`src/rtl/div3_pkg.sv`:
```
// Shared types for the divide-by-3 serializer: FSM states and the mod-3 remainder.
package div3_pkg;

  typedef enum logic [1:0] {
    IDLE  = 2'd0,
    SHIFT = 2'd1,
    DONE  = 2'd2
  } state_t;

  typedef logic [1:0] rem_t;

  localparam rem_t REM_ZERO = 2'd0;

endpackage

```
`src/rtl/div3_rem_step.sv`:
```
// One step of MSB-first long division by 3: folds one bit into the running remainder.
module div3_rem_step
  import div3_pkg::*;
(
  input  logic [1:0] rem,
  input  logic       din,
  output logic [1:0] rem_next,
  output logic       q_bit
);

  // t = 2*rem + din ranges 0..5; encode t mod 3 and (t >= 3) directly.
  always_comb begin
    rem_next = REM_ZERO;
    q_bit    = 1'b0;
    case ({rem, din})
      3'b000: begin rem_next = 2'd0; q_bit = 1'b0; end
      3'b001: begin rem_next = 2'd1; q_bit = 1'b0; end
      3'b010: begin rem_next = 2'd2; q_bit = 1'b0; end
      3'b011: begin rem_next = 2'd0; q_bit = 1'b1; end
      3'b100: begin rem_next = 2'd1; q_bit = 1'b1; end
      3'b101: begin rem_next = 2'd2; q_bit = 1'b1; end
      default: begin rem_next = REM_ZERO; q_bit = 1'b0; end
    endcase
  end

endmodule

```
`src/rtl/div3_serializer.sv`:
```
// Parallel-to-serial shifter (MSB first) that computes the quotient and remainder
// of the frame divided by 3 on the fly, one bit per clock.
module div3_serializer
  import div3_pkg::*;
#(
  parameter int WIDTH = 8
) (
  input  logic             clk,
  input  logic             reset,
  input  logic             in_valid,
  output logic             in_ready,
  input  logic [WIDTH-1:0] in_data,
  output logic             dout,
  output logic             dout_valid,
  output logic             dout_last,
  output logic             q_bit,
  output logic [1:0]       rem,
  output logic             done,
  output logic             div3
);

  localparam int CNT_W = (WIDTH > 1) ? $clog2(WIDTH) : 1;
  localparam logic [CNT_W-1:0] CNT_LOAD = CNT_W'(WIDTH - 1);

  state_t           state_reg;
  state_t           state_next;
  logic [WIDTH-1:0] shift_reg;
  logic [CNT_W-1:0] cnt_reg;
  rem_t             rem_reg;
  rem_t             step_rem;
  logic             step_q;
  logic             cnt_zero;

  assign cnt_zero = (cnt_reg == '0);

  div3_rem_step u_step (
    .rem      (rem_reg),
    .din      (shift_reg[WIDTH-1]),
    .rem_next (step_rem),
    .q_bit    (step_q)
  );

  always_ff @(posedge clk or posedge reset) begin
    if (reset) begin
      state_reg <= IDLE;
    end else begin
      state_reg <= state_next;
    end
  end

  always_ff @(posedge clk or posedge reset) begin
    if (reset) begin
      shift_reg <= '0;
      cnt_reg   <= '0;
      rem_reg   <= REM_ZERO;
    end else begin
      case (state_reg)
        IDLE: begin
          if (in_valid) begin
            shift_reg <= in_data;
            cnt_reg   <= CNT_LOAD;
            rem_reg   <= REM_ZERO;
          end
        end
        SHIFT: begin
          shift_reg <= {shift_reg[WIDTH-2:0], 1'b0};
          rem_reg   <= step_rem;
          if (!cnt_zero) begin
            cnt_reg <= cnt_reg - 1'b1;
          end
        end
        default: begin
          shift_reg <= shift_reg;
        end
      endcase
    end
  end

  always_comb begin
    state_next = state_reg;
    case (state_reg)
      IDLE:    if (in_valid) state_next = SHIFT;
      SHIFT:   if (cnt_zero) state_next = DONE;
      DONE:    state_next = IDLE;
      default: state_next = IDLE;
    endcase
  end

  // in_ready is gated by reset so it reads 0 for the whole reset window.
  always_comb begin
    in_ready   = 1'b0;
    dout       = 1'b0;
    dout_valid = 1'b0;
    dout_last  = 1'b0;
    q_bit      = 1'b0;
    done       = 1'b0;
    div3       = 1'b0;
    case (state_reg)
      IDLE: begin
        in_ready = ~reset;
      end
      SHIFT: begin
        dout       = shift_reg[WIDTH-1];
        dout_valid = 1'b1;
        dout_last  = cnt_zero;
        q_bit      = step_q;
      end
      DONE: begin
        done = 1'b1;
        div3 = (rem_reg == REM_ZERO);
      end
      default: begin
        in_ready = 1'b0;
      end
    endcase
  end

  assign rem = rem_reg;

endmodule

```
`config.mk`:
```
export PLATFORM = asap7
export DESIGN_NAME = div3_serializer
export DESIGN_NICKNAME = d
export VERILOG_FILES = /design/src/rtl/div3_pkg.sv /design/src/rtl/div3_rem_step.sv /design/src/rtl/div3_serializer.sv
export SDC_FILE = /design/constraint.sdc
export NUM_CORES = 1
export LEC_CHECK = 0
export ABC_AREA = 1
export BUFFER_PORTS_ARGS = -buffer_cell BUFx2_ASAP7_75t_R
export CAP_MARGIN = 20
export CORE_ASPECT_RATIO = 1.5
export CORE_MARGIN = 1
export CORE_UTILIZATION = 30
export CORNER = BC
export CTS_CLUSTER_DIAMETER = 10
export CTS_CLUSTER_SIZE = 20
export DETAILED_ROUTE_END_ITERATION = 12
export GPL_ROUTABILITY_DRIVEN = 0
export PLACE_DENSITY = 0.62
export SLEW_MARGIN = 5
export SYNTH_ARGS = -nofsm -noshare
export SYNTH_HDL_FRONTEND = slang
export SYNTH_HIERARCHICAL = 1
export SYNTH_MINIMUM_KEEP_SIZE = 0
export SYNTH_SLANG_ARGS = --single-unit
```
`constraint.sdc`:
```
# times in ps, capacitances in fF
create_clock -name clk -period 135 [get_ports clk]
set_input_delay 6.75 -clock clk [delete_from_list [all_inputs] [get_ports clk]]
set_output_delay 6.75 -clock clk [all_outputs]
set_load 0.5 [all_outputs]
```
* Word level (Yosys, flattened, before mapping) *
Cells that the tools add are included.

cells by class
  eq/ne operators = 10
  multiplexer cells = 19
  add/sub/neg operators = 1
  bitwise logic cells = 1
  reductions and logical operators = 10

operators by type and width
  cell                                              number
  case mux 8 bit (2 select lines)                   1
  case mux 2 bit (2 select lines)                   3
  two-way mux 1 bit                                 8
  two-way mux 8 bit                                 1
  == test 3 x 2 -> 1 bit, second input constant     2
  == test 3 bit, second input constant              2
  two-way mux 2 bit                                 3
  two-way mux 3 bit                                 2
  inequality test 2 bit, second input constant      3
  case mux 3 bit (2 select lines)                   1
  zero test 2 bit                                   2
  AND reduction 2 bit                               2
  OR reduction 2 bit                                2
  == test 3 x 1 -> 1 bit, second input constant     1
  zero test 3 bit                                   1
  AND reduction 3 bit                               1
  OR reduction 3 bit                                1
  subtractor 3 x 1 -> 3 bit, second input constant  1
  == test 2 x 1 -> 1 bit, second input constant     1
  == test 2 bit, second input constant              1
  nonzero test 2 bit                                1
  inverter 1 bit                                    1

word-level totals
  register bits after elaboration = 15
  output and inout bits = 9
  input port bits = 11
  logic and storage cells = 45

* Depth between registers and ports, before layout *
Gate-level depths: netlist (run 1).

  depth in word-level cells = 4
  mapped depth = 7
  gate-level depth less buffers = 7

* Hierarchy *
The synthesis (run 1) kept the hierarchy.

by module, submodules not included
  module           instances  area an instance (µm²)  cells each  seq. area each (µm²)
  div3_serializer  1          14.667                  103         5.686
  div3_rem_step    1          1.006                   12          0.000

* Least setup slack after synthesis (run 1) *
No wires, ideal clock.

  kind = register -> register
  from = register state_reg[1]
  to = register shift_reg[1]
  setup slack = -21.0 ps
  arrival = 141.2 ps
  data required time = 120.2 ps
  path buffers = 2
  cell stages (with the launch flop) = 7
  period minus slack after synthesis = 156.0 ps
  setup time = 14.8 ps
  cells stage by stage = DFFASRHQNx1 -> BUFx12f -> INVx11 -> AOI21x1 -> BUFx12f -> OAI21x1 -> NAND2x2

on the way
  longest elaborated chain between the ends = 3
  elaborated cells on any way between the ends = 6
  those cells by class = 2 x eq/ne; 1 x mux; 3 x reduce/logical

ends and longest elaborated chain
  item                                                                          line                   source
  start: declaration                                                            div3_serializer.sv:25  state_t state_reg;
  start signal: assignment                                                      div3_serializer.sv:47  state_reg <= state_next;
  == test 2 x 1 -> 1 bit or zero test 2 bit (tied branches)                     div3_serializer.sv:57  case (state_reg)
  nonzero test 2 bit (no source line) or inequality test 2 bit (tied branches)  -
  AND reduction 2 bit (no source line)                                          -
  end signal: assignment                                                        div3_serializer.sv:60  shift_reg <= in_data;
  end signal: assignment                                                        div3_serializer.sv:66  shift_reg <= {shift_reg[WIDTH-2:0], 1'b0};
  end signal: assignment                                                        div3_serializer.sv:73  shift_reg <= shift_reg;
  end: declaration                                                              div3_serializer.sv:27  logic [WIDTH-1:0] shift_reg;

Several ways; a longest one is shown, not always the timed one.
A chain may end at the register's enable or synchronous reset.

* Worst setup path in the final report (run 1) *
  from = register shift_reg[7]
  to = output port q_bit

on the way
  longest elaborated chain between the ends = 4
  elaborated cells on any way between the ends = 6
  those cells by class = 3 x eq/ne; 2 x mux; 1 x reduce/logical

ends and longest elaborated chain
  item                                                     line                   source
  == test 3 x 2 -> 1 bit or == test 3 bit (tied branches)  div3_rem_step.sv:15    case ({rem, din})
  OR reduction 3 bit (no source line) *                    -
  two-way mux 1 bit *                                      div3_rem_step.sv:15
  named net step_q                                         div3_serializer.sv:31  logic step_q;
  two-way mux 1 bit *                                      div3_serializer.sv:98  case (state_reg)
  end: declaration                                         div3_serializer.sv:16  output logic q_bit,

Mark *: on every way through the listed nets, which the timed path passes. The rest lies on a longest branch.

==> results.ini, run 1 <==
[synthesis]
netlist_top_cells_area=DFFASRHQNx1, AOI21x1, NOR3x1
ys_seq_area_share_pct=36.3
synth_cells=115
synth_area_um2=15.7
synth.top_cell.area_share_pct=36.3
synth_warnings=33
async_reset_ff_share_pct=100
synth_ff_type=DFFASRHQNx1
yosys.area.top_type=DFFASRHQNx1
avgSynthCellArea_um2=0.136
ys_types=18
ys_ff_latch=15

[clocking]
clock-root-buffer=BUFx2
clkTransAtPathRegs_ps=21
cts_tree=built
clock_path_buffers=2
ctsHtreeMaxLevel=1
clkLatencyLatePin_ps=33
cts_buffers=3
cts_sinks=15

[floorplan]
core_um2=50.4
io_pins=20
start_util_pct=31.1
die_h_um=10.9
dieArea_um2=85.7
num_rows=32
dieWidth_um=7.90

[timing]
rsz0062_at_grt=yes
fmax_ghz=6.25
finalClockSkew_ps=3.31
maxSlewHeadroom_pct=89.2
fin_setup_tns_ps=-332
drv_slew=0
layout_setup_ws_ps=-25.1
hold_viol=0
fin_crit_sh_pct=119
setup_viol=21
worst_pin_slew_ps=34.6
min_period_ps=160

[critical_path]
arrival_ps=153
path_class=reg -> out
critPathSlowestCell=DFFASRHQNx1
crit_path_max_incr_delay_ps=53
cp-end-kind=primary output
cp-start-kind=flip-flop
worstPathCellList=INVx2, NAND2x1, OAI21x1, AND3x1, BUFx2
ff2ff_setup_slack_ps=-20
required_ps=128
path_max_fanout=4
rr_worst_depth=6

[routing]
drt-total-wl_um=300
avgViaCountPerCell=4.55
antenna_left=0
vias=1170
drc_errors=0
detail_route.wl_per_cell_um=1.17
first_pass_iters=2
drt_iter0_drc=8

[placement]
place_area_um2=20.6
io_buffers=19
dp_hpwl_um=226

[worst_hold_path]
hp-class=in -> async

[final_layout]
layout_commonest_cell=BUFx3
final_cell_mix=BUFx3, BUFx2
largest_reg_flops=8
fin_nets=205
stdcell_area_um2=24.2
area_growth_pct=54.3
diodes=0
drive_above_1_share_pct=51.3

[power_and_ir_drop]
max-vdd-ir-drop_v=0.0247
powerDensity_mw_per_mm2=60400
power_mw=1.46
p_leak_nw=14.0

[global_routing]
first_global_vias=1275
overflow=0
grt_pass1_wl_um=500
grt_use_total_pct=4.57
grt_max_degree=16

[run_status]
violations=setup timing
outcome=finished, violations left

[job]
maxCapViolCount=0

## layer usage
metal	wire length [um]	global-route usage (%)	share of wire, %	vias up
M7	0	0	0	-
M2	94	8.07	31	623
M5	14	2.19	4.7	0
M6	0	0	0	0
M4	19	1.31	6.3	17
M1	-	-	-	494
M3	170	10.4	57	36
## where the power goes
group | switching (mW) | internal (mW) | leakage [nW]
combinational | 0.499 | 0.501 | 12.0
sequential | 0.0632 | 0.261 | 1.70
clock | 0.0558 | 0.0798 | 0.359
total | 0.618 | 0.842 | 14.0
## stage by stage
step | utilization (%) | hold WS (ps) | setup slack (ps) | std cells
after floorplan | - | 6.24 | -19.8 | 129
after global placement | 40.8 | 19.1 | -2.92 | 227
after detailed placement | 40.8 | 18.8 | -5.23 | 227
after CTS | 46.1 | 2.85 | -24.8 | 251
after global routing | 48.0 | 2.74 | -30.5 | 257
final | 48.0 | 2.34 | -25.1 | 257
## area by class of cell
type | instances | area, um2
clock buffers | 4 | 0.452
fillers | 274 | 26.2
inverters | 25 | 1.37
multi-input cells | 69 | 8.06
flip-flops and latches | 15 | 5.69
well taps | 64 | 1.87
tie cells | 15 | 0.656
repair buffers | 65 | 6.09
## what timing repair did
item                                   4_1_cts  5_1_grt
endpoints found under the hold margin       24        0
setup endpoints to repair                   19       20
resized for setup                           22        8
setup buffers                                8        6
gates cloned                                 1        0
pin swaps                                    7        7
hold buffers                                11        0
## kinds of logic after synthesis
logic type | Yosys count | share of synthesized area (%)
flops | 15 | 36.3
compound gates | 27 | 20.7
simple gates | 42 | 28.9
buf+inv | 30 | 13.9
other cells | 1 | 0.279
## synth_stat cells, types with 3 or more instances
cell / number
OAI22x1: 3
OR2x2: 7
NOR3x1: 7
NAND2x1: 10
OAI21x1: 9
DFFASRHQNx1: 15
INVx1: 21
AND3x1: 3
NAND2x2: 6
INVx2: 3
NOR2x1: 7
AOI21x1: 15
## critical path: cells and delay by family (launching register included)
family	cells	cell delay [ps]
simple gates	2	27
buf+inv	2	32
compound gates	1	9
flops	1	53
## path summary, 6_finish.rpt
kind | startpoint | endpoint
hold / removal | reset | cnt_reg[2]
setup reg to reg | state_reg[0] | cnt_reg[1]
hold reg to reg | shift_reg[0] | shift_reg[0]
setup / recovery | shift_reg[7] | q_bit
min in group clk | in_valid | cnt_reg[2]
max in group asynchronous | reset | shift_reg[7]
Note: power is estimated with default switching activity, not from simulation.
==> inputs of run 2 (changes only) <==
- PLACE_DENSITY: 0.62 -> not set
- PLACE_DENSITY_LB_ADDON: not set -> 0.08
==> run 2 against run 1 <==
  * The flow still finishes with violations (setup timing)
  * Total power fell by 4.0%
  * Fmax rose by 1.8%
  * Cell count fell by 1.2%
  * Cell area fell by 2.4%
  * Global-route usage barely moved
  * Clock power fell by 31%
  * Largest power group unchanged
  * Critical path depth did not move
  * Die area did not move
  * Combinational power barely moved
  * Routed wire length fell by 6.0%
==> results.ini, run 2 (synthesis gave the netlist of run 1 again) <==
[run_status]
outcome=finished, violations left  ; unchanged
violations=setup timing  ; unchanged

[routing]
drt-total-wl_um=282  ; was 300 um
vias=1123  ; was 1170
route.m3.wl_um=150  ; was 170 um
wl_m4_um=17  ; was 19 um
antenna_left=0  ; unchanged
detail_route.wl_per_cell_um=1.11  ; was 1.17 um
drc_errors=0  ; unchanged
first_pass_iters=2  ; unchanged
avgViaCountPerCell=4.42  ; was 4.55
wl_m2_um=101  ; was 94 um
drt_iter0_drc=14  ; was 8

[floorplan]
num_rows=32  ; unchanged
die_h_um=10.9  ; unchanged
core_um2=50.4  ; unchanged
start_util_pct=31.1  ; unchanged
dieWidth_um=7.90  ; unchanged
dieArea_um2=85.7  ; unchanged
io_pins=20  ; unchanged

[power_and_ir_drop]
power_mw=1.40  ; was 1.46 mW
clockPowerShare_pct=6.7  ; was 9.3%
max-vdd-ir-drop_v=0.0232  ; was 0.0247 V
seqPwrFrac_pct=22.8  ; was 22.2%
combPwrFrac_pct=70.5  ; was 68.5%
p_leak_nw=13.1  ; was 14.0 nW
p_sw_uw=601  ; was 618 uW
powerDensity_mw_per_mm2=59300  ; was 60400 mW/mm2
switching_share_pct=42.9  ; was 42.3%
internal_power_uw=800  ; was 842 uW

[timing]
finalClockSkew_ps=1.95  ; was 3.31 ps
rsz0062_at_grt=yes  ; unchanged
drv_slew=0  ; unchanged
setup_viol=21  ; unchanged
fmax_ghz=6.36  ; was 6.25 GHz
hold_viol=0  ; unchanged
layout_setup_ws_ps=-22.2  ; was -25.1 ps
min_period_ps=157  ; was 160 ps
worst_pin_slew_ps=36.0  ; was 34.6 ps
fin_crit_sh_pct=116  ; was 119%
maxSlewHeadroom_pct=88.8  ; was 89.2%
hold_ws_ps=4.19  ; was 2.34 ps

[worst_hold_path]
hp-class=in -> async  ; unchanged

[critical_path]
worstPathCellList=INVx2, BUFx6f, NOR2x2, AND3x1, BUFx3  ; was INVx2, NAND2x1, OAI21x1, AND3x1, BUFx2
path_class=reg -> out  ; unchanged
crit_path_max_incr_delay_ps=48  ; was 53 ps
cp-start-kind=flip-flop  ; unchanged
arrival_ps=150  ; was 153 ps
rr_worst_depth=6  ; unchanged
path_max_fanout=5  ; was 4
cp-end-kind=primary output  ; unchanged
critPathSlowestCell=DFFASRHQNx1  ; unchanged
required_ps=128  ; about the same

[clocking]
clock-root-buffer=BUFx2  ; unchanged
cts_sinks=15  ; unchanged
cts_tree=built  ; unchanged
clock_path_buffers=2  ; unchanged
ctsHtreeMaxLevel=1  ; unchanged
clkLatencyLatePin_ps=31  ; was 33 ps
clkTransAtPathRegs_ps=20  ; was 21 ps
cts_buffers=3  ; unchanged

[placement]
dp_hpwl_um=231  ; was 226 um
io_buffers=19  ; unchanged

[final_layout]
area_growth_pct=50.7  ; was 54.3%
largest_reg_flops=8  ; unchanged
final_cell_mix=BUFx2, BUFx3  ; was BUFx3, BUFx2
fillers=311  ; was 274
drive_above_1_share_pct=50.0  ; was 51.3%
fin_nets=202  ; was 205
diodes=0  ; unchanged

[global_routing]
grt_max_degree=16  ; unchanged
first_global_vias=1203  ; was 1275
overflow=0  ; unchanged
grt_use_total_pct=4.55  ; was 4.57%
grt_pass1_wl_um=500  ; unchanged

[job]
maxCapViolCount=0  ; unchanged

==> run 2: final timing paths <==
check,startpoint,slack [ps],end
min in group clk,in_data[0],7,shift_reg[0]
worst max-delay path,state_reg[0],-22,div3
worst max register to register,state_reg[0],-17,shift_reg[4]
max in group asynchronous,reset,117,shift_reg[0]
worst min-delay path,reset,4,rem[1]
worst min register to register,cnt_reg[2],43,cnt_reg[2]
==> run 2: power by group through the flow <==
| stage | sequential (mW) | clock (mW) | combinational, mW |
|---|---|---|---|
| after global placement | 0.319 | 0 | 0.815 |
| after floorplan | 0.329 | 0 | 0.617 |
| after detailed placement | 0.321 | 0 | 0.818 |
| after global routing | 0.325 | 0.102 | 1.04 |
| after CTS | 0.321 | 0.0975 | 0.986 |
| final | 0.319 | 0.0939 | 0.988 |
==> run 2: final cells by class <==
type | count | area, um2 | share of cell area, %
flip-flops and latches | 15 | 5.69 | 24.1
clock buffers | 4 | 0.292 | 1.23
inverters | 25 | 1.37 | 5.80
well taps | 64 | 1.87 | 7.90
tie cells | 15 | 0.656 | 2.78
repair buffers | 62 | 5.74 | 24.3
multi-input cells | 69 | 8.00 | 33.9
==> run 2: per-stage QoR <==
| step | setup slack, ps | cells | area [um2] | setup TNS [ps] | util (%) |
|---|---|---|---|---|---|
| final | -22.2 | 254 | 23.6 | -282 | 46.9 |
| after CTS | -24.1 | 254 | 23.5 | -297 | 46.6 |
| after global routing | -28.0 | 254 | 23.6 | -385 | 46.9 |
| after global placement | -7.84 | 228 | 20.7 | -64.1 | 41.1 |
| after detailed placement | -10.4 | 228 | 20.7 | -88.4 | 41.1 |
| after floorplan | -19.8 | 129 | 16.3 | -172 | - |
==> run 2: critical path, delay by kind of cell, from the launching register on <==
kind / cells / cell delay [ps]
AND/OR/NAND/NOR: 2 / 24
buffers and inverters: 3 / 47
flip-flops: 1 / 48
==> run 2: repair_timing <==
action	in CTS	in global routing
pin swaps	13	3
resized for setup	23	3
setup buffers	11	0
setup endpoints to repair	19	21
endpoints found under the hold margin	24	0
cloned	0	0
hold buffers	11	0
==> run 2: metal layers <==
metal | track usage, % | part of all wire, % | up-vias
M1 | - | - | 488
M2 | 8.75 | 36 | 594
M3 | 9.83 | 53 | 29
M4 | 1.51 | 6.0 | 12
M5 | 1.96 | 4.3 | 0
M6 | 0 | 0 | 0
M7 | 0 | 0 | -
==> inputs of run 3 (changes only) <==
- BUFFER_PORTS_ARGS: -buffer_cell BUFx2_ASAP7_75t_R -> not set
- CORE_MARGIN: 1 -> 3
- DONT_BUFFER_PORTS: not set -> 1
==> run 3 against run 2 <==
  * The run still ends with setup timing unresolved
  * Die area increased by 110%
  * Cell area increased by 4.1%
  * Cell count increased by 0.39%
  * Core utilization increased by 3.5 points
  * Clock skew increased by 0.49 ps
  * Sequential power increased by 3%
  * Combinational power increased by 7%
  * Worst setup slack improved by 6.2 ps
  * Total power increased by 6.1%
  * Largest cell class unchanged
  * Largest power group unchanged
==> results.ini, run 3 (synthesis gave the netlist of run 1 again) <==
[run_status]
outcome=finished, violations left  ; unchanged
violations=setup timing  ; unchanged

[timing]
rsz0062_at_grt=yes  ; unchanged
min_period_ps=151  ; was 157 ps
worst_pin_slew_ps=37.1  ; was 36.0 ps
finalClockSkew_ps=2.44  ; was 1.95 ps
fmax_ghz=6.62  ; was 6.36 GHz
fin_crit_sh_pct=112  ; was 116%
setup_viol=20  ; was 21
maxSlewHeadroom_pct=88.4  ; was 88.8%
fin_setup_tns_ps=-161  ; was -282 ps
drv_slew=0  ; unchanged
hold_viol=0  ; unchanged
layout_setup_ws_ps=-16.0  ; was -22.2 ps

[final_layout]
final_core_util_pct=50.4  ; was 46.9%
fillers=294  ; was 311
seqCellArea_um2=5.69  ; unchanged
fin_nets=205  ; was 202
layout_commonest_cell=BUFx3
largest_reg_flops=8  ; unchanged
stdcell_area_um2=24.6  ; was 23.6 um2
final_cell_mix=BUFx3, BUFx2  ; was BUFx2, BUFx3
diodes=0  ; unchanged
area_growth_pct=56.8  ; was 50.7%
drive_above_1_share_pct=52.3  ; was 50.0%
multiInputGateArea_um2=8.33  ; was 8.00 um2

[placement]
io_buffers=0  ; was 19
dp_hpwl_um=273  ; was 231 um
place_area_um2=19.1  ; was 20.7 um2

[routing]
drt-total-wl_um=356  ; was 282 um
detail_route.wl_per_cell_um=1.40  ; was 1.11 um
drc_errors=0  ; unchanged
drt_iter0_drc=13  ; was 14
avgViaCountPerCell=4.67  ; was 4.42
antenna_left=0  ; unchanged
first_pass_iters=2  ; unchanged
vias=1191  ; was 1123

[floorplan]
die_h_um=14.9  ; was 10.9 um
core_um2=48.8  ; was 50.4 um2
io_pins=20  ; unchanged
num_rows=31  ; was 32
start_util_pct=32.1  ; was 31.1%
dieWidth_um=11.9  ; was 7.90 um
dieArea_um2=177  ; was 85.7 um2

[global_routing]
overflow=0  ; unchanged
first_global_vias=1226  ; was 1203
grt_max_degree=16  ; unchanged
grt_pass1_wl_um=582  ; was 500 um
grt_use_total_pct=2.61  ; was 4.55%

[clocking]
ctsHtreeMaxLevel=1  ; unchanged
clkLatencyLatePin_ps=32  ; was 31 ps
cts_sinks=15  ; unchanged
clkTransAtPathRegs_ps=19  ; was 20 ps
clock_path_buffers=2  ; unchanged
cts_tree=built  ; unchanged
clock-root-buffer=BUFx2  ; unchanged
cts_buffers=3  ; unchanged

[critical_path]
worstPathCellList=INVx2, BUFx6f, NAND2x2, NOR2x1, AND2x2  ; was INVx2, BUFx6f, NOR2x2, AND3x1, BUFx3
cp-end-kind=primary output  ; unchanged
crit_path_max_incr_delay_ps=49  ; was 48 ps
path_class=reg -> out  ; unchanged
path_max_fanout=3  ; was 5
critPathSlowestCell=DFFASRHQNx1  ; unchanged
required_ps=128  ; about the same
cp-start-kind=flip-flop  ; unchanged
arrival_ps=144  ; was 150 ps

[worst_hold_path]
hp-class=in -> async  ; unchanged

[job]
maxCapViolCount=0  ; unchanged

[power_and_ir_drop]
power_mw=1.49  ; was 1.40 mW
p_leak_nw=14.6  ; was 13.1 nW
powerDensity_mw_per_mm2=60400  ; was 59300 mW/mm2
max-vdd-ir-drop_v=0.0221  ; was 0.0232 V

## run 3: cell count changes in the layout (fill, tap and decap cells not counted), sizes merged
cell,before,now
BUF,66,69
## run 3: repair_timing
item | in CTS | in global routing
pin swaps | 16 | 9
endpoints found under the hold margin | 24 | 0
resized for setup | 26 | 4
setup buffers | 20 | 5
hold buffers | 21 | 0
gates cloned | 1 | 0
setup endpoints to repair | 20 | 21
## run 3: power breakdown
part / total, mW / switching (mW) / internal, mW
Combinational: 1.06 / 0.520 / 0.542
Clock: 0.0952 / 0.0557 / 0.0396
Sequential: 0.329 / 0.0678 / 0.261
Total: 1.49 / 0.644 / 0.842
## run 3: stage by stage
stage,instances,setup slack [ps],hold slack (ps)
2_1_floorplan,129,-19.8,6.24
3_3_place_gp,205,-3.12,7.13
3_5_place_dp,205,-5.57,7.06
4_1_cts,251,-17.9,4.07
5_1_grt,255,-22.2,3.88
6_report,255,-16.0,4.22
## run 3: final cells by class
cell class              instances  area share [%]
inverters                      25            5.63
multi-input cells              69            33.9
repair buffers                 65            26.2
clock buffers                   4            1.19
well taps                      62            7.35
tie cells                      15            2.67
flip-flops and latches         15            23.1
## run 3: per-layer routing
layer | global-route usage [%] | wire length (um)
M2 | 4.83 | 124
M6 | 0 | 0
M5 | 0.999 | 15
M3 | 5.53 | 190
M4 | 1.22 | 26
M7 | 0 | 0
## run 3: path summary, 6_finish.rpt
kind	start	cells after the start	slack (ps)	end
hold reg to reg	cnt_reg[2]	1	43	cnt_reg[2]
setup / recovery	state_reg[0]	5	-16	dout_last
min in group clk	in_data[0]	5	5	shift_reg[0]
hold / removal	reset	4	4	rem[1]
setup reg to reg	state_reg[1]	6	-12	cnt_reg[1]
max in group asynchronous	reset	4	117	cnt_reg[2]
## run 3: critical path, delay by kind of cell (launching register included)
kind | cells | cell delay, ps
buffers and inverters | 2 | 28
flip-flops | 1 | 49
AND/OR/NAND/NOR | 3 | 34
